$ cat src/rtl/instruction_fetch_controller_if.sv
// ============================================================================
// Module      : instruction_fetch_controller_if
// Description : Memory, redirect and decode-side signals of the fetch stage.
// Revision    : 1.0 - initial release
// ============================================================================
`timescale 1ns/1ps
`default_nettype none

interface instruction_fetch_controller_if;
  logic        fetchEnable;
  logic [31:0] instructionAddress;
  logic [31:0] instruction;
  logic        redirectValid;
  logic [31:0] redirectTarget;
  logic        fetchValid;
  logic [31:0] fetchInstr;
  logic [31:0] fetchPc;
  logic        fetchReady;
  logic        halted;
  logic        fault;
  logic [31:0] faultPc;

  modport master (
    input  fetchEnable, instruction, redirectValid, redirectTarget, fetchReady,
    output instructionAddress, fetchValid, fetchInstr, fetchPc, halted, fault, faultPc
  );

  modport slave (
    output fetchEnable, instruction, redirectValid, redirectTarget, fetchReady,
    input  instructionAddress, fetchValid, fetchInstr, fetchPc, halted, fault, faultPc
  );
endinterface

`default_nettype wire

$ cat src/rtl/instruction_fetch_controller.sv
// ============================================================================
// Module      : instruction_fetch_controller
// Description : PC sequencer with a 2-entry fetch queue, redirects, halt/fault.
// Revision    : 1.0 - initial release
// ============================================================================
`timescale 1ns/1ps
`default_nettype none

module instruction_fetch_controller #(
  parameter logic [31:0] RESET_PC  = 32'h0000_0000,
  parameter int unsigned MEM_BYTES = 65536
) (
  input  wire logic                      clk,
  input  wire logic                      rst_n,
  instruction_fetch_controller_if.master bus
);

  localparam logic [32:0] c_LAST_WORD = 33'(MEM_BYTES - 4);

  typedef enum logic [1:0] {
    S_IDLE   = 2'd0,
    S_FETCH  = 2'd1,
    S_HALTED = 2'd2,
    S_FAULT  = 2'd3
  } state_t;

  state_t      r_state;
  state_t      w_next_state;
  logic [31:0] r_pc;
  logic        r_ovf;
  logic [1:0]  r_count;
  logic [31:0] r_head_pc;
  logic [31:0] r_head_instr;
  logic [31:0] r_tail_pc;
  logic [31:0] r_tail_instr;
  logic        r_halted;
  logic        r_fault;
  logic [31:0] r_fault_pc;

  logic        w_redir;
  logic        w_redir_legal;
  logic [32:0] w_pc_plus4;
  logic        w_pop;
  logic        w_slot;
  logic        w_fetch;
  logic        w_zero;
  logic        w_push;
  logic        w_ovf;
  logic        w_enter_fault;

  // PC+4 is evaluated one bit wider so the range check sees the true sum.
  assign w_pc_plus4    = {1'b0, r_pc} + 33'd4;
  assign w_redir       = bus.redirectValid && (r_state != S_FAULT);
  assign w_redir_legal = (bus.redirectTarget[1:0] == 2'b00) &&
                         ({1'b0, bus.redirectTarget} <= c_LAST_WORD);
  assign w_pop         = (r_count != 2'd0) && bus.fetchReady && !w_redir;
  assign w_slot        = (r_count != 2'd2) || w_pop;
  assign w_fetch       = (r_state == S_FETCH) && bus.fetchEnable && !w_redir && !r_ovf && w_slot;
  assign w_zero        = w_fetch && (bus.instruction == 32'h0);
  assign w_push        = w_fetch && !w_zero;
  assign w_ovf         = w_push && (w_pc_plus4 > c_LAST_WORD);

  always_comb begin
    w_next_state  = r_state;
    w_enter_fault = 1'b0;
    if (w_redir) begin
      if (!w_redir_legal) begin
        w_next_state  = S_FAULT;
        w_enter_fault = 1'b1;
      end else begin
        w_next_state = bus.fetchEnable ? S_FETCH : S_IDLE;
      end
    end else if (r_ovf) begin
      // The last legal word had one cycle to leave the queue before this.
      w_next_state  = S_FAULT;
      w_enter_fault = 1'b1;
    end else begin
      case (r_state)
        S_IDLE:  if (bus.fetchEnable) w_next_state = S_FETCH;
        S_FETCH: begin
          if (w_zero)                 w_next_state = S_HALTED;
          else if (!bus.fetchEnable)  w_next_state = S_IDLE;
        end
        default: w_next_state = r_state;
      endcase
    end
  end

  always_ff @(posedge clk or negedge rst_n) begin
    if (!rst_n) begin
      r_state      <= S_IDLE;
      r_pc         <= RESET_PC;
      r_ovf        <= 1'b0;
      r_count      <= 2'd0;
      r_head_pc    <= 32'h0;
      r_head_instr <= 32'h0;
      r_tail_pc    <= 32'h0;
      r_tail_instr <= 32'h0;
      r_halted     <= 1'b0;
      r_fault      <= 1'b0;
      r_fault_pc   <= 32'h0;
    end else begin
      r_state <= w_next_state;
      r_ovf   <= w_ovf;

      if (w_redir && w_redir_legal) begin
        r_pc <= bus.redirectTarget;
      end else if (w_push) begin
        r_pc <= w_pc_plus4[31:0];
      end

      if (w_redir) begin
        r_halted <= 1'b0;
      end else if (w_zero) begin
        r_halted <= 1'b1;
      end

      if (w_enter_fault) begin
        r_fault    <= 1'b1;
        r_fault_pc <= w_redir ? bus.redirectTarget : r_pc;
      end

      // Flushing only clears occupancy so the head outputs keep their last values.
      if (w_redir || w_enter_fault) begin
        r_count <= 2'd0;
      end else begin
        case ({w_push, w_pop})
          2'b10: begin
            if (r_count == 2'd0) begin
              r_head_pc    <= r_pc;
              r_head_instr <= bus.instruction;
            end else begin
              r_tail_pc    <= r_pc;
              r_tail_instr <= bus.instruction;
            end
            r_count <= r_count + 2'd1;
          end
          2'b01: begin
            if (r_count == 2'd2) begin
              r_head_pc    <= r_tail_pc;
              r_head_instr <= r_tail_instr;
            end
            r_count <= r_count - 2'd1;
          end
          2'b11: begin
            if (r_count == 2'd1) begin
              r_head_pc    <= r_pc;
              r_head_instr <= bus.instruction;
            end else begin
              r_head_pc    <= r_tail_pc;
              r_head_instr <= r_tail_instr;
              r_tail_pc    <= r_pc;
              r_tail_instr <= bus.instruction;
            end
          end
          default: begin
          end
        endcase
      end
    end
  end

  assign bus.instructionAddress = r_pc;
  assign bus.fetchValid         = (r_count != 2'd0);
  assign bus.fetchInstr         = r_head_instr;
  assign bus.fetchPc            = r_head_pc;
  assign bus.halted             = r_halted;
  assign bus.fault              = r_fault;
  assign bus.faultPc            = r_fault_pc;

endmodule

`default_nettype wire

$ cat src/flat_wrapper.sv
// flat-port wrapper written by rule: the top's interface ports become plain ports
module instruction_fetch_controller_flat 
#(
  parameter logic [31:0] RESET_PC  = 32'h0000_0000,
  parameter int unsigned MEM_BYTES = 65536
)
  (clk, rst_n, bus_fetchEnable, bus_instruction, bus_redirectValid, bus_redirectTarget, bus_fetchReady, bus_instructionAddress, bus_fetchValid, bus_fetchInstr, bus_fetchPc, bus_halted, bus_fault, bus_faultPc);
  instruction_fetch_controller_if bus_i ();
  input  wire logic clk;
  input  wire logic rst_n;
  input wire logic [$bits(bus_i.fetchEnable)-1:0] bus_fetchEnable;
  input wire logic [$bits(bus_i.instruction)-1:0] bus_instruction;
  input wire logic [$bits(bus_i.redirectValid)-1:0] bus_redirectValid;
  input wire logic [$bits(bus_i.redirectTarget)-1:0] bus_redirectTarget;
  input wire logic [$bits(bus_i.fetchReady)-1:0] bus_fetchReady;
  output wire logic [$bits(bus_i.instructionAddress)-1:0] bus_instructionAddress;
  output wire logic [$bits(bus_i.fetchValid)-1:0] bus_fetchValid;
  output wire logic [$bits(bus_i.fetchInstr)-1:0] bus_fetchInstr;
  output wire logic [$bits(bus_i.fetchPc)-1:0] bus_fetchPc;
  output wire logic [$bits(bus_i.halted)-1:0] bus_halted;
  output wire logic [$bits(bus_i.fault)-1:0] bus_fault;
  output wire logic [$bits(bus_i.faultPc)-1:0] bus_faultPc;
  assign bus_i.fetchEnable = bus_fetchEnable;
  assign bus_i.instruction = bus_instruction;
  assign bus_i.redirectValid = bus_redirectValid;
  assign bus_i.redirectTarget = bus_redirectTarget;
  assign bus_i.fetchReady = bus_fetchReady;
  assign bus_instructionAddress = bus_i.instructionAddress;
  assign bus_fetchValid = bus_i.fetchValid;
  assign bus_fetchInstr = bus_i.fetchInstr;
  assign bus_fetchPc = bus_i.fetchPc;
  assign bus_halted = bus_i.halted;
  assign bus_fault = bus_i.fault;
  assign bus_faultPc = bus_i.faultPc;
  instruction_fetch_controller #(.RESET_PC(RESET_PC), .MEM_BYTES(MEM_BYTES)) u_core (.clk(clk), .rst_n(rst_n), .bus(bus_i));
endmodule
$ cat config.mk
export PLATFORM = ihp-sg13g2
export DESIGN_NAME = instruction_fetch_controller_flat
export DESIGN_NICKNAME = d
export VERILOG_FILES = /design/src/rtl/instruction_fetch_controller_if.sv /design/src/rtl/instruction_fetch_controller.sv /design/src/flat_wrapper.sv
export SDC_FILE = /design/constraint.sdc
export NUM_CORES = 1
export LEC_CHECK = 0
export BUFFER_PORTS_ARGS = -buffer_cell sg13g2_buf_2
export CAP_MARGIN = 20
export CORE_MARGIN = 25
export CORE_UTILIZATION = 50
export CTS_BUF_LIST = sg13g2_buf_16
export DETAILED_ROUTE_END_ITERATION = 6
export HOLD_SLACK_MARGIN = 0.05
export PLACE_DENSITY = 0.75
export SKIP_CTS_REPAIR_TIMING = 1
export SLEW_MARGIN = 20
export SYNTH_ARGS = -nofsm -noshare
export SYNTH_HDL_FRONTEND = slang
export SYNTH_SLANG_ARGS = --single-unit
export TNS_END_PERCENT = 100
$ cat constraint.sdc
create_clock -name clk -period 1.3 [get_ports clk]
set_input_delay 0.13 -clock clk [delete_from_list [all_inputs] [get_ports clk]]
set_output_delay 0.13 -clock clk [all_outputs]
set_load 0.01 [all_outputs]
==> run summary, run 1 <==
The number of design-rule violations left by the first detailed-router iteration came out at 570. The combinational family with the most area after synthesis is compound AO/OA/AOI/OAI gates. The number of vias per cell is 6.26. The share of cell area taken by muxes after synthesis came out at 6.76%. IR analysis of the VDD net gives a maximum drop of 16.9 mV. The checks that failed: fanout limit, setup timing. The horizontal extent of the die came out at 234 µm.

The mean instance size in the synthesized netlist came out at 17.9 µm². The global router's overall resource usage came out at 9.74%. The post-route minimum period is 1420 ps. Summed over all layers, the routed wires come to 42300 µm. The number of input and output port buffers inserted is 195. The run finished, with violations left. The post-detailed-route count of antenna-violating nets is 0.

The weighted congestion at the end of routability-driven global placement is 0.588. The die outline area came out at 54700 µm². The post-route total power is 18.0 mW. The Metal3 track demand over resource came out at 16.4%.

For this run, global-route usage on Metal2 was measured as 23.1%. The kind of critical path is flip-flop to flip-flop. For this block, the via count after detailed routing is 8676. The tree built by TritonCTS fans out to 193 sinks. The terminating pin of the worst hold path is u_core.bus.faultPc[15]. The worst hold path passes through 3 cells. The cell depth of the worst flop-to-flop path is 10. After floorplanning, the core was sized to cover 33300 µm².

The setup slack on the worst flop-to-flop path is -120 ps. The tree is rooted in a buf_16. The row count came out at 48.

The number of primary I/O pins is 200. Measured against its own limit, the worst slew margin works out to 90.5%. The area of combinational cells with multiple inputs came out at 6200 µm². After synthesis, flip-flops and latches occupy 55.9% of the total area. The worst setup path is captured at a flip-flop. The fraction of layout instances using a drive strength above 1 came out at 28.5%. The area overhead of the layout relative to synthesis is 36.9%. The maximum number of pins on one net before global-route repair came out at 17. The layer with the highest usage after global routing is Metal2. The slew at the pin closest to its max-slew limit is 237 ps. For this design the ratio of total power to cell area is 777 nW/µm². STA classifies the critical path startpoint as a flip-flop. Clock-pin slew was measured on the worst setup and hold paths at 20 ps.

The highest fanout seen on the critical path is 8. The xor-xnor portion of the synthesized cell area is 0.0858%. The effective utilization at floorplan came out at 50.8%.

TritonCTS built the clock tree. The number of max-fanout violations in the final report was 1. For the worst setup path, the data required time is 1440 ps.

The largest total area in the synthesized netlist belongs to dfrbpq_1. The aggregate global routing overflow is 0. The number of antenna violations at the first check in global routing was 0. The clock passes through at most 3 buffers.

By area the synthesized netlist is led by dfrbpq_1 56%, a21oi_1 6.9%, mux2_1 6.8%. The detailed placement HPWL is 31500 µm. For this run, global-route usage on Metal4 was measured as 0.167%. The clock arrives with 9.23 ps of skew. The total number of tap cells is 0.

The number of DRC violations after detailed routing is 0. The aggregate negative setup slack came out at -3400 ps. The worst register-to-register path ends at u_core.bus.instructionAddress[19]. The insertion delay to the later sink of the worst-skew pair is 290 ps. The worst min-delay path category is primary input to flip-flop. The TritonCTS buffer count is 49. In this run the worst setup path begins at u_core.r_state[0]. The share of Yosys cell area claimed by the top area cell type is 55.9%. The fill cell total of the finished layout is 1422. The final count of hold timing violations is 0. The gate count after technology mapping is 944. Cells fill 69.6% of the core in the end. Static timing analysis puts the maximum clock frequency at 704 MHz. Setup repair after global routing could not meet its margin everywhere.

The overall die height is 234 µm. The worst hold path begins at bus_redirectTarget[15]. The synthesized netlist occupies a cell area of 16900 µm². The distinct cell type count after synthesis is 35.

The final-report max-slew violation count came to 0. The detailed-route wire length per cell is 30.6 µm. Max-cap violations in this run came to 0. The final setup violation count is 117. The complex-gate fraction of the synthesized area is 15.4%. The via count of the first global-routing pass came to 8636. The first global-routing pass estimated 61600 µm of wire. After synthesis the netlist holds a flip-flop and latch count of 193. Of the available clock period, the critical path in the final layout requires 109%. The number of levels in the clock H-tree is 5. The number of nets in the finished design came out at 1455. The flip-flop and latch area is 9460 µm². The reported leakage power is 856 nW. 0 antenna diodes ended up in the layout.

The number of search-and-repair iterations in the first detailed-routing pass is 5. Once routing completed, OpenROAD measured the worst setup slack at -121 ps. The synthesized netlist devotes 13.8% of its cell area to simple gates. Data on the critical path arrives at its endpoint at 1560 ps.

The startpoint identified for the worst register-to-register timing path is u_core.r_state[0]. The total number of yosys warnings came out at 1.
[how the worst max path moves through the flow]
stage | slack, ps | depth (start not counted) | to
final | -120 | 10 | u_core.bus.instructionAddress[19]
after global routing | -200 | 10 | u_core.r_tail_pc[15]
after CTS | -170 | 10 | u_core.r_tail_pc[15]
after detailed placement | -400 | 11 | u_core.r_tail_pc[17]
after global placement | -210 | 10 | u_core.bus.instructionAddress[25]
after floorplan | 50 | 8 | u_core.bus.instructionAddress[25]
[metal layers]
metal | up-vias | wire [µm]
Metal1 | 4332 | -
Metal2 | 4051 | 21300
Metal3 | 293 | 19500
Metal4 | 0 | 1600
Metal5 | - | 0
[registers in the layout, summed over array words and instances (netlist names), 2 cells and up]
name	flops
u_core.r_tail_instr	32
u_core.bus.fetchPc	30
u_core.bus.faultPc	32
u_core.bus.instructionAddress	30
u_core.r_count	2
u_core.bus.fetchInstr	32
u_core.r_tail_pc	30
u_core.r_state	2
[logic make-up after synthesis]
| logic type | after synthesis |
|---|---|
| buf+inv | 145 |
| compound gates | 267 |
| other cells | 1 |
| mux | 63 |
| flops | 193 |
| simple gates | 274 |
| xor+xnor | 1 |
[Yosys cell counts (all sizes together)]
library cell,number
xnor2,1
o21ai,53
or4,1
nand3b,1
a221oi,2
nand2b,4
a22oi,72
dfrbpq,193
and3,2
a21oi,128
and4,5
a21o,12
and2,15
nor2b,13
inv,55
buf,90
mux2,63
nor2,88
or2,4
nor3,12
nor4,18
nand3,17
nand2,78
or3,1
nand4,15
tielo,1
[area by class of cell]
cell class	instances	share of cell area, %
Sequential cell	193	40.9
Multi-Input combinational cell	605	26.8
Timing Repair Buffer	478	21.3
Clock buffer	49	9.60
Inverter	55	1.29
Tie cell	4	0.125
Clock inverter	1	0.0235
[through the flow]
step | hold WS [ps] | cells | cell area (µm²) | setup WS, ps
final | 74.2 | 1385 | 23200 | -121
after global routing | 54.3 | 1385 | 23200 | -204
after CTS | 13.1 | 1356 | 22300 | -174
after detailed placement | 278 | 1306 | 20100 | -399
after global placement | 274 | 1305 | 20100 | -212
after floorplan | 226 | 947 | 16900 | 49.9
[worst max-delay path, stage by stage, from the launching register on]
cell	delay (ps)
dfrbpq_2	180
nor2b_2	110
nand3_1	150
a221oi_1	170
buf_2	140
buf_8	100
buf_16	80
buf_8	70
buf_8	60
nand4_1	120
o21ai_1	90
[cell usage in the layout (no fill, tap or decap), types with 5 or more instances in the layout]
cell           instances
a21o_1                10
a21oi_1              123
a21oi_2                5
a22oi_1               72
and2_1                13
buf_1                164
buf_16                57
buf_2                248
buf_4                 20
buf_8                 31
dfrbpq_1             189
dlygate4sd3_1          7
inv_1                 56
mux2_1                63
nand2_1               73
nand2_2                5
nand3_1               17
nand4_1               15
nor2_1                81
nor2_2                 7
nor2b_1                9
nor3_1                10
nor4_1                16
o21ai_1               53
[report_power, final]
group,total (mW),switching [mW],internal [mW]
clock network,7.59,2.13,5.46
registers,8.88,0.208,8.67
logic,1.52,0.824,0.693
total,18.0,3.16,14.8
Power figures use the tool's default switching activity.
==> inputs of run 2 (changes only) <==
--- a/config.mk
+++ b/config.mk
@@ -5,6 +5,7 @@
 export SDC_FILE = /design/constraint.sdc
 export NUM_CORES = 1
 export LEC_CHECK = 0
+export ABC_AREA = 1
 export BUFFER_PORTS_ARGS = -buffer_cell sg13g2_buf_2
 export CAP_MARGIN = 20
 export CORE_MARGIN = 25
@@ -12,7 +13,7 @@
 export CTS_BUF_LIST = sg13g2_buf_16
 export DETAILED_ROUTE_END_ITERATION = 6
 export HOLD_SLACK_MARGIN = 0.05
-export PLACE_DENSITY = 0.75
+export PLACE_DENSITY = 0.78
 export SKIP_CTS_REPAIR_TIMING = 1
 export SLEW_MARGIN = 20
 export SYNTH_ARGS = -nofsm -noshare
==> constraint.sdc (replaced) <==
create_clock -name clk -period 1.2 [get_ports clk]
set_input_delay 0.12 -clock clk [delete_from_list [all_inputs] [get_ports clk]]
set_output_delay 0.12 -clock clk [all_outputs]
set_load 0.01 [all_outputs]
==> run 2 against run 1 <==
The run still ends with fanout limit, setup timing unresolved; power is 67% higher; via count increased by 15%; highest routed layer is now Metal5; synthesized cell count grew 6.7%; clock-buffer cell count unchanged; combinational power increased to 6.0 times the previous value; cell area grew 11%; final cell count increased by 13%.
==> run summary, run 2 <==
The run finished, with violations left. The checks that failed: fanout limit, setup timing. The final worst slack came out at -1290 ps (-1170 ps).

In the layout the commonest cells are 236 x o21ai_1, 227 x buf_2, 200 x buf_1, 189 x dfrbpq_1, 103 x nand2_1. The effective utilization at floorplan came out at 51.4% (+0.57 points). The library cell used most frequently in the layout, excluding fill and tap cells, is o21ai_1. The arrival time of the worst setup path came out at 2660 ps (+1100 ps).

The insertion delay to the later sink of the worst-skew pair was 300 ps (about the same). The worst setup path is of the flip-flop to flip-flop kind. The total number of tap cells came to 0 (unchanged). The cell with the most instances after synthesis is o21ai_1. The share of Yosys cell area claimed by the top area cell type is 57.2% (+1.3 points). The global-route wire length before repair is 62100 µm (+0.82%). The setup skew after layout came out at 19.6 ps (+10.4 ps). For this run, the leading register cell type out of synthesis is dfrbpq_1. The reported leakage power came to 704 nW (-18%). STA classifies the critical path endpoint as a flip-flop. The worst setup path is launched from a flip-flop. The weighted congestion at the end of routability-driven global placement is 0.547 (-7.0%).

The number of DRC violations after detailed routing is 0 (unchanged). The final count of hold timing violations was 0 (unchanged). The number of max-fanout violations in the final report is 1 (unchanged). The number of antenna violations at the first check in global routing is 0 (unchanged). The gate count after technology mapping is 1007 (+6.7%).

The core footprint came to 32100 µm² (-3.4%). The via count of the first global-routing pass is 8816 (+2.1%). The number of design-rule violations left by the first detailed-router iteration is 903 (+58%).

The overall die height is 232 µm (-0.90%). The final setup violation count is 192 (+64%). The detailed-route wire length per cell came out at 32.1 µm (+5.0%). The number of nets in the finished design came to 1632 (+12%). The aggregate negative setup slack came out at -80760 ps (-77360 ps). The number of primary I/O pins is 200 (unchanged). The power density over the cells came out at 1170 nW/µm² (+50%). The die outline area came to 53700 µm² (-1.8%). The number of buffers on the longest clock path came to 3 (unchanged). In this run the worst hold path is classified as primary input to flip-flop.

The overall via count from detail_route came to 10014 (+15%). The number of diodes came out at 0 (unchanged). The number of sinks driven by the clock tree is 193 (unchanged). The CTS clock-pin slew for the worst setup and hold paths came out at 20 ps (about the same). The area overhead of the layout relative to synthesis came out at 55.7%.

The horizontal extent of the die was 232 µm (-0.90%). The number of levels in the clock H-tree came out at 5 (unchanged). The aggregate global routing overflow is 0 (unchanged). The detailed placement HPWL came out at 31800 µm (+0.79%). The number of vias per cell came out at 6.40 (+2.1%). The cell type with the highest aggregate area in the netlist is dfrbpq_1. The fraction of layout instances using a drive strength above 1 was 31.3% (+2.8 points).

The worst-case hold slack is 73.9 ps (-0.339 ps). The highest fanout seen on the critical path was 3 (-5). The worst path required time came out at 1370 ps (-70 ps). The number of search-and-repair iterations in the first detailed-routing pass came out at 5 (unchanged). The row count is 47 (-2.1%). The sequential area share after synthesis came out at 57.2% (+1.3 points). The slew at the pin closest to its max-slew limit is 250 ps (+12.5 ps).

The distinct cell type count after synthesis is 29 (-17%). The synthesized area came out at 16500 µm² (-2.3%). The TritonCTS buffer count is 49 (unchanged). The maximum number of pins on one net before global-route repair is 17 (unchanged). The utilization after layout is 80.0% (+10 points). The total routed wirelength came out at 50200 µm (+19%).

The root buffer cell is buf_16. The total cell area at the placement stage came out at 20800 µm² (+3.6%). The cell area after layout was 25700 µm² (+11%). The maximum vdd ir drop is 51.6 mV (+200%). The final-report max-slew violation count is 0 (unchanged). The fill cell total of the finished layout came out at 1070 (-25%). The number of input and output port buffers inserted came out at 195 (unchanged). The post-route minimum period is 2490 ps (+1070 ps). The post-detailed-route count of antenna-violating nets is 0 (unchanged). The top achievable clock speed came out at 401 MHz (-43%). After synthesis, the cell types taking the most area are dfrbpq_1 57%, o21ai_1 13%, nand2_1 5.5%. The flip-flop and latch count after synthesis is 193 (unchanged). The max-cap check violation count was 0 (unchanged). The final period utilization is 208% (+98 points). The mean instance size in the synthesized netlist came out at 16.4 µm² (-8.4%). TritonCTS built the clock tree.

The total number of yosys warnings came to 1 (unchanged). Setup repair after global routing could not meet its margin everywhere. The global router's overall resource usage is 9.89% (+0.15 points). The worst slew margin relative to its limit is 90.0% (-0.50 points). By count the netlist is led by 236 x o21ai_1, 193 x dfrbpq_1, 125 x nand2_1.
[run 2: cell types whose count changed in the layout (fill, tap and decap cells not counted), moves of 21 or more]
cell	before	now
a22oi_1	72	14
buf_1	164	200
nand2_1	73	103
mux2_1	63	24
buf_8	31	63
a21oi_1	123	31
o21ai_1	53	236
dlygate4sd3_1	7	37
buf_2	248	227
nand2b_1	3	63
nor2_2	7	52
[run 2: final cells by class]
cell class	count	area, µm²	share of cell area [%]
flip-flops and latches	193	9460	36.8
repair buffers	571	7070	27.5
tie cells	4	29.0	0.113
inverters	62	405	1.57
clock buffers	49	2220	8.64
multi-input cells	682	6520	25.3
clock inverters	4	21.8	0.0846
[run 2: final timing paths]
| path | slack, ps | to | cells after the start | start |
|---|---|---|---|---|
| worst max-delay path | -1290 | u_core.r_ovf | 20 | u_core.bus.instructionAddress[2] |
| worst min-delay path | 70 | u_core.bus.instructionAddress[11] | 3 | bus_redirectTarget[11] |
| worst max register to register | -1290 | u_core.r_ovf | 20 | u_core.bus.instructionAddress[2] |
| worst min register to register | 290 | u_core.bus.fetchInstr[17] | 2 | u_core.bus.fetchInstr[17] |
| max in group asynchronous | 590 | u_core.r_tail_pc[25] | 3 | rst_n |
| min in group asynchronous | 220 | u_core.bus.fetchPc[18] | 2 | rst_n |
[run 2: power breakdown]
part	internal [mW]	switching, mW
clock	5.92	2.38
sequential	11.8	0.832
combinational	4.49	4.61
total	22.3	7.81
[run 2: logic make-up after synthesis]
kind of cell | count (synthesis) | synth area share (%)
AOI/OAI and AO/OA | 285 | 15.8
xor gates and xnor gates | 17 | 1.49
buffers and inverters | 131 | 5.36
DFF | 193 | 57.2
muxes | 24 | 2.63
other | 1 | 0.0439
and+or+nand+nor | 356 | 17.5
[run 2: per-stage QoR]
step / power, mW / setup WS [ps] / cells
after CTS: 28.1 / -1070 / 1479
after global placement: 19.5 / -885 / 1426
after global routing: 31.2 / -1420 / 1565
after detailed placement: 19.7 / -997 / 1426
final: 30.1 / -1290 / 1565
after floorplan: 16.6 / -1150 / 1010
[run 2: metal layers]
metal | track usage (%) | wire length, µm
Metal2 | 24.5 | 24800
Metal3 | 15.9 | 20900
Metal4 | 0.104 | 4440
Metal5 | 0 | 89
[run 2: worst max-delay path: stages (launching register included)]
cell and delay [ps]:
dfrbpq_2 190, nand2_2 80, nor2_2 80, nand4_1 150
nor3_2 180, nand4_1 140, buf_2 120, nor3_2 90
buf_1 140, nand3_1 150, xnor2_1 160, nor2_1 110
nand2_1 60, nor2_1 60, nand2_1 60, nor2_1 80
nand3_1 110, nor2_1 90, nand4_1 130, nor3_2 110
nor2b_2 40
==> inputs of run 3 (changes only) <==
--- a/config.mk
+++ b/config.mk
@@ -13,7 +13,8 @@
 export CTS_BUF_LIST = sg13g2_buf_16
 export DETAILED_ROUTE_END_ITERATION = 6
 export HOLD_SLACK_MARGIN = 0.05
-export PLACE_DENSITY = 0.78
+export PLACE_DENSITY = 0.84
+export SETUP_SLACK_MARGIN = 0.2
 export SKIP_CTS_REPAIR_TIMING = 1
 export SLEW_MARGIN = 20
 export SYNTH_ARGS = -nofsm -noshare
==> constraint.sdc (replaced) <==
create_clock -name clk -period 2.7 [get_ports clk]
set_input_delay 0.27 -clock clk [delete_from_list [all_inputs] [get_ports clk]]
set_output_delay 0.27 -clock clk [all_outputs]
set_load 0.01 [all_outputs]
==> run 3 against run 2 <==
Combinational power fell by 70%; critical path depth fell by 4; cell area fell by 17%; the flow finishes with violations (fanout limit); via count fell by 17%; flip-flop and latch count did not move; sequential power fell by 56%.
==> run summary, run 3 (synthesis results as in run 2) <==
The setup path with the least slack is of type flip-flop to flip-flop. The highest cell delay on the worst timing path is 240 ps (+50 ps). The fraction of layout instances using a drive strength above 1 is 21.0% (-10 points).

The post-route minimum period came to 2670 ps (+180 ps). The Metal4 wire length came out at 1990 µm (-55%). The placement-stage worst setup slack is -39.7 ps (+957 ps). The slew at the pin closest to its max-slew limit was 359 ps (+109 ps). The final setup violation count came out at 0 (-100%).

The global router's overall resource usage came out at 9.35% (-0.54 points). The overall via count from detail_route came out at 8355 (-17%). The critical path goes through nand2_2, nor2_2, nand4_1, nor3_2, nand4_1, nor3_2, nand4_1, buf_2, nor3_2, nand4_1, nor3_2, nand3_1, nor2_2, xnor2_1, nand2_1, o21ai_1. The nature of the critical path endpoint is a flip-flop.

The number of primary I/O pins came to 200 (unchanged). The maximum number of pins on one net before global-route repair came out at 17 (unchanged). The library cell used most frequently in the layout, excluding fill and tap cells, is o21ai_1. The aggregate global routing overflow is 0 (unchanged).

The cell count after placement is 1272 (-11%). The worst slew margin relative to its limit is 85.7% (-4.4 points). The number of DRC violations after detailed routing is 0 (unchanged). The Metal2 routed wirelength after detailed routing is 19900 µm (-20%).

The power density over the cells came out at 563 nW/µm² (-52%). The total cell area at the placement stage came out at 18900 µm² (-9.5%). In the layout the commonest cells are 236 x o21ai_1, 206 x buf_2, 191 x dfrbpq_1, 143 x buf_1, 122 x nand2_1. The area overhead of the layout relative to synthesis is 28.9%.

The run finished, with violations left. The number of nets in the finished design came out at 1416 (-13%). Setup repair after global routing could not meet its margin everywhere. The number of vias per cell came out at 6.21 (-3.0%). The maximum vdd ir drop is 13.0 mV (-75%).

The insertion delay to the later sink of the worst-skew pair came to 290 ps (about the same). The row count came out at 47 (unchanged). The internal power of the cells came out at 9.01 mW (-60%). The fill cell total of the finished layout came to 1494 (+40%). STA classifies the critical path startpoint as a flip-flop. The effective utilization at floorplan came out at 51.4% (unchanged). The total routed wirelength came out at 39600 µm (-21%).

The cell area after layout came out at 21300 µm² (-17%). The area of combinational cells with multiple inputs is 6210 µm² (-4.8%). The reported leakage power is 856 nW (+22%). In this run the worst hold path is classified as primary input to flip-flop. The number of sinks driven by the clock tree is 193 (unchanged).

The relative contribution of the clock network to total power came out at 30.3% (+2.7 points). The sequential group share of total power came to 46.9% (+4.7 points). The final period utilization came out at 99.0% (-110 points). For this design, the slowest cell found on the critical path is nand4_1.

The number of max-fanout violations in the final report was 1 (unchanged). The arrival time of the worst setup path came out at 2830 ps (+170 ps). The number of diodes is 0 (unchanged). The combinational power share came out at 22.8% (-7.4 points). The CTS clock-pin slew for the worst setup and hold paths is 20 ps (about the same). The final worst slack came to 27.1 ps (+1320 ps). The overall die height came out at 232 µm (unchanged). The TritonCTS buffer count came out at 49 (unchanged). The final reports fail on fanout limit. The non-filler instance count after layout came out at 1346 (-14%). The number of design-rule violations left by the first detailed-router iteration came out at 566 (-37%). The aggregate negative setup slack is 0 ps (+80760 ps).

The via count of the first global-routing pass is 8231 (-6.6%). The top achievable clock speed was 374 MHz (-6.7%). The final count of hold timing violations came out at 0 (unchanged).

The die outline area is 53700 µm² (unchanged). The core footprint is 32100 µm² (unchanged). The final-report max-slew violation count came to 0 (unchanged).

The number of levels in the clock H-tree is 5 (unchanged). TritonCTS built the clock tree. The weighted congestion at the end of routability-driven global placement was 0.539 (-1.3%).

The worst path required time is 2850 ps (+1480 ps). The post-detailed-route count of antenna-violating nets came out at 0 (unchanged). The root buffer cell chosen for the clock tree is buf_16.

The post-route total power is 12.0 mW (-60%). The number of antenna violations at the first check in global routing came to 0 (unchanged). The total net switching power is 2.98 mW (-62%). The detailed-route wire length per cell is 29.4 µm (-8.2%). The number of search-and-repair iterations in the first detailed-routing pass came out at 5 (unchanged). The max-cap check violation count is 0 (unchanged).

The total number of tap cells is 0 (unchanged). The setup skew after layout is 4.78 ps (-14.8 ps). The number of input and output port buffers inserted came out at 195 (unchanged).

The number of buffers on the longest clock path is 3 (unchanged). The global-route wire length before repair is 58300 µm (-6.1%). The wire length on Metal3 came out at 17700 µm (-15%). The horizontal extent of the die came out at 232 µm (unchanged). The highest fanout seen on the critical path came out at 4 (+1). The detailed placement HPWL came out at 30600 µm (-3.7%). The flip-flop and latch area was 9460 µm² (about the same). The net switching fraction of the power was 24.8% (-1.2 points).
run 3: changes by cell type in the layout (fill, tap and decap cells not counted), sizes merged:
cell	delta
buf	-179
dlygate4sd3	-37
inv	-3
run 3: metal layers:
metal,global-route usage (%),vias to the layer above,share of wire [%]
Metal1,-,4196,-
Metal2,22.6,3839,50
Metal3,15.1,318,45
Metal4,0.416,2,5.0
Metal5,0,-,0.043
run 3: worst paths after layout:
check / start / end / slack, ps / cells after the start
setup / recovery: u_core.bus.instructionAddress[3] / u_core.bus.instructionAddress[31] / 30 / 16
hold / removal: bus_redirectTarget[0] / u_core.bus.faultPc[0] / 180 / 3
setup reg to reg: u_core.bus.instructionAddress[3] / u_core.bus.instructionAddress[31] / 30 / 16
hold reg to reg: u_core.bus.fault / u_core.bus.fault / 280 / 1
max in group asynchronous: rst_n / u_core.bus.instructionAddress[24] / 1690 / 4
min in group asynchronous: rst_n / u_core.r_tail_pc[10] / 240 / 1
run 3: power groups by stage:
stage / clock network [mW] / logic [mW] / registers, mW
after floorplan: 0 / 1.33 / 5.71
after global placement: 0 / 2.62 / 5.60
after detailed placement: 0 / 2.66 / 5.65
after CTS: 3.66 / 2.71 / 5.63
after global routing: 3.78 / 3.03 / 5.70
final: 3.64 / 2.73 / 5.62
run 3: critical path, delay by kind of cell (launching register included):
| kind | cells | cell delay, ps |
|---|---|---|
| compound gates | 1 | 50 |
| xor+xnor | 1 | 150 |
| buf+inv | 1 | 120 |
| flops | 1 | 190 |
| simple gates | 13 | 2010 |
run 3: stage by stage:
stage | util (%) | hold WS [ps]
4_1_cts | 65.6 | 161
2_1_floorplan | - | 270
5_1_grt | 66.3 | 163
3_3_place_gp | 58.6 | 276
3_5_place_dp | 58.7 | 281
6_report | 66.3 | 183
run 3: final cells by class:
class                   instances  share of cell area [%]
multi-input cells             682                    29.1
tie cells                       4                   0.136
clock inverters                 1                  0.0256
flip-flops and latches        193                    44.4
inverters                      62                    1.63
repair buffers                355                    14.2
clock buffers                  49                    10.4
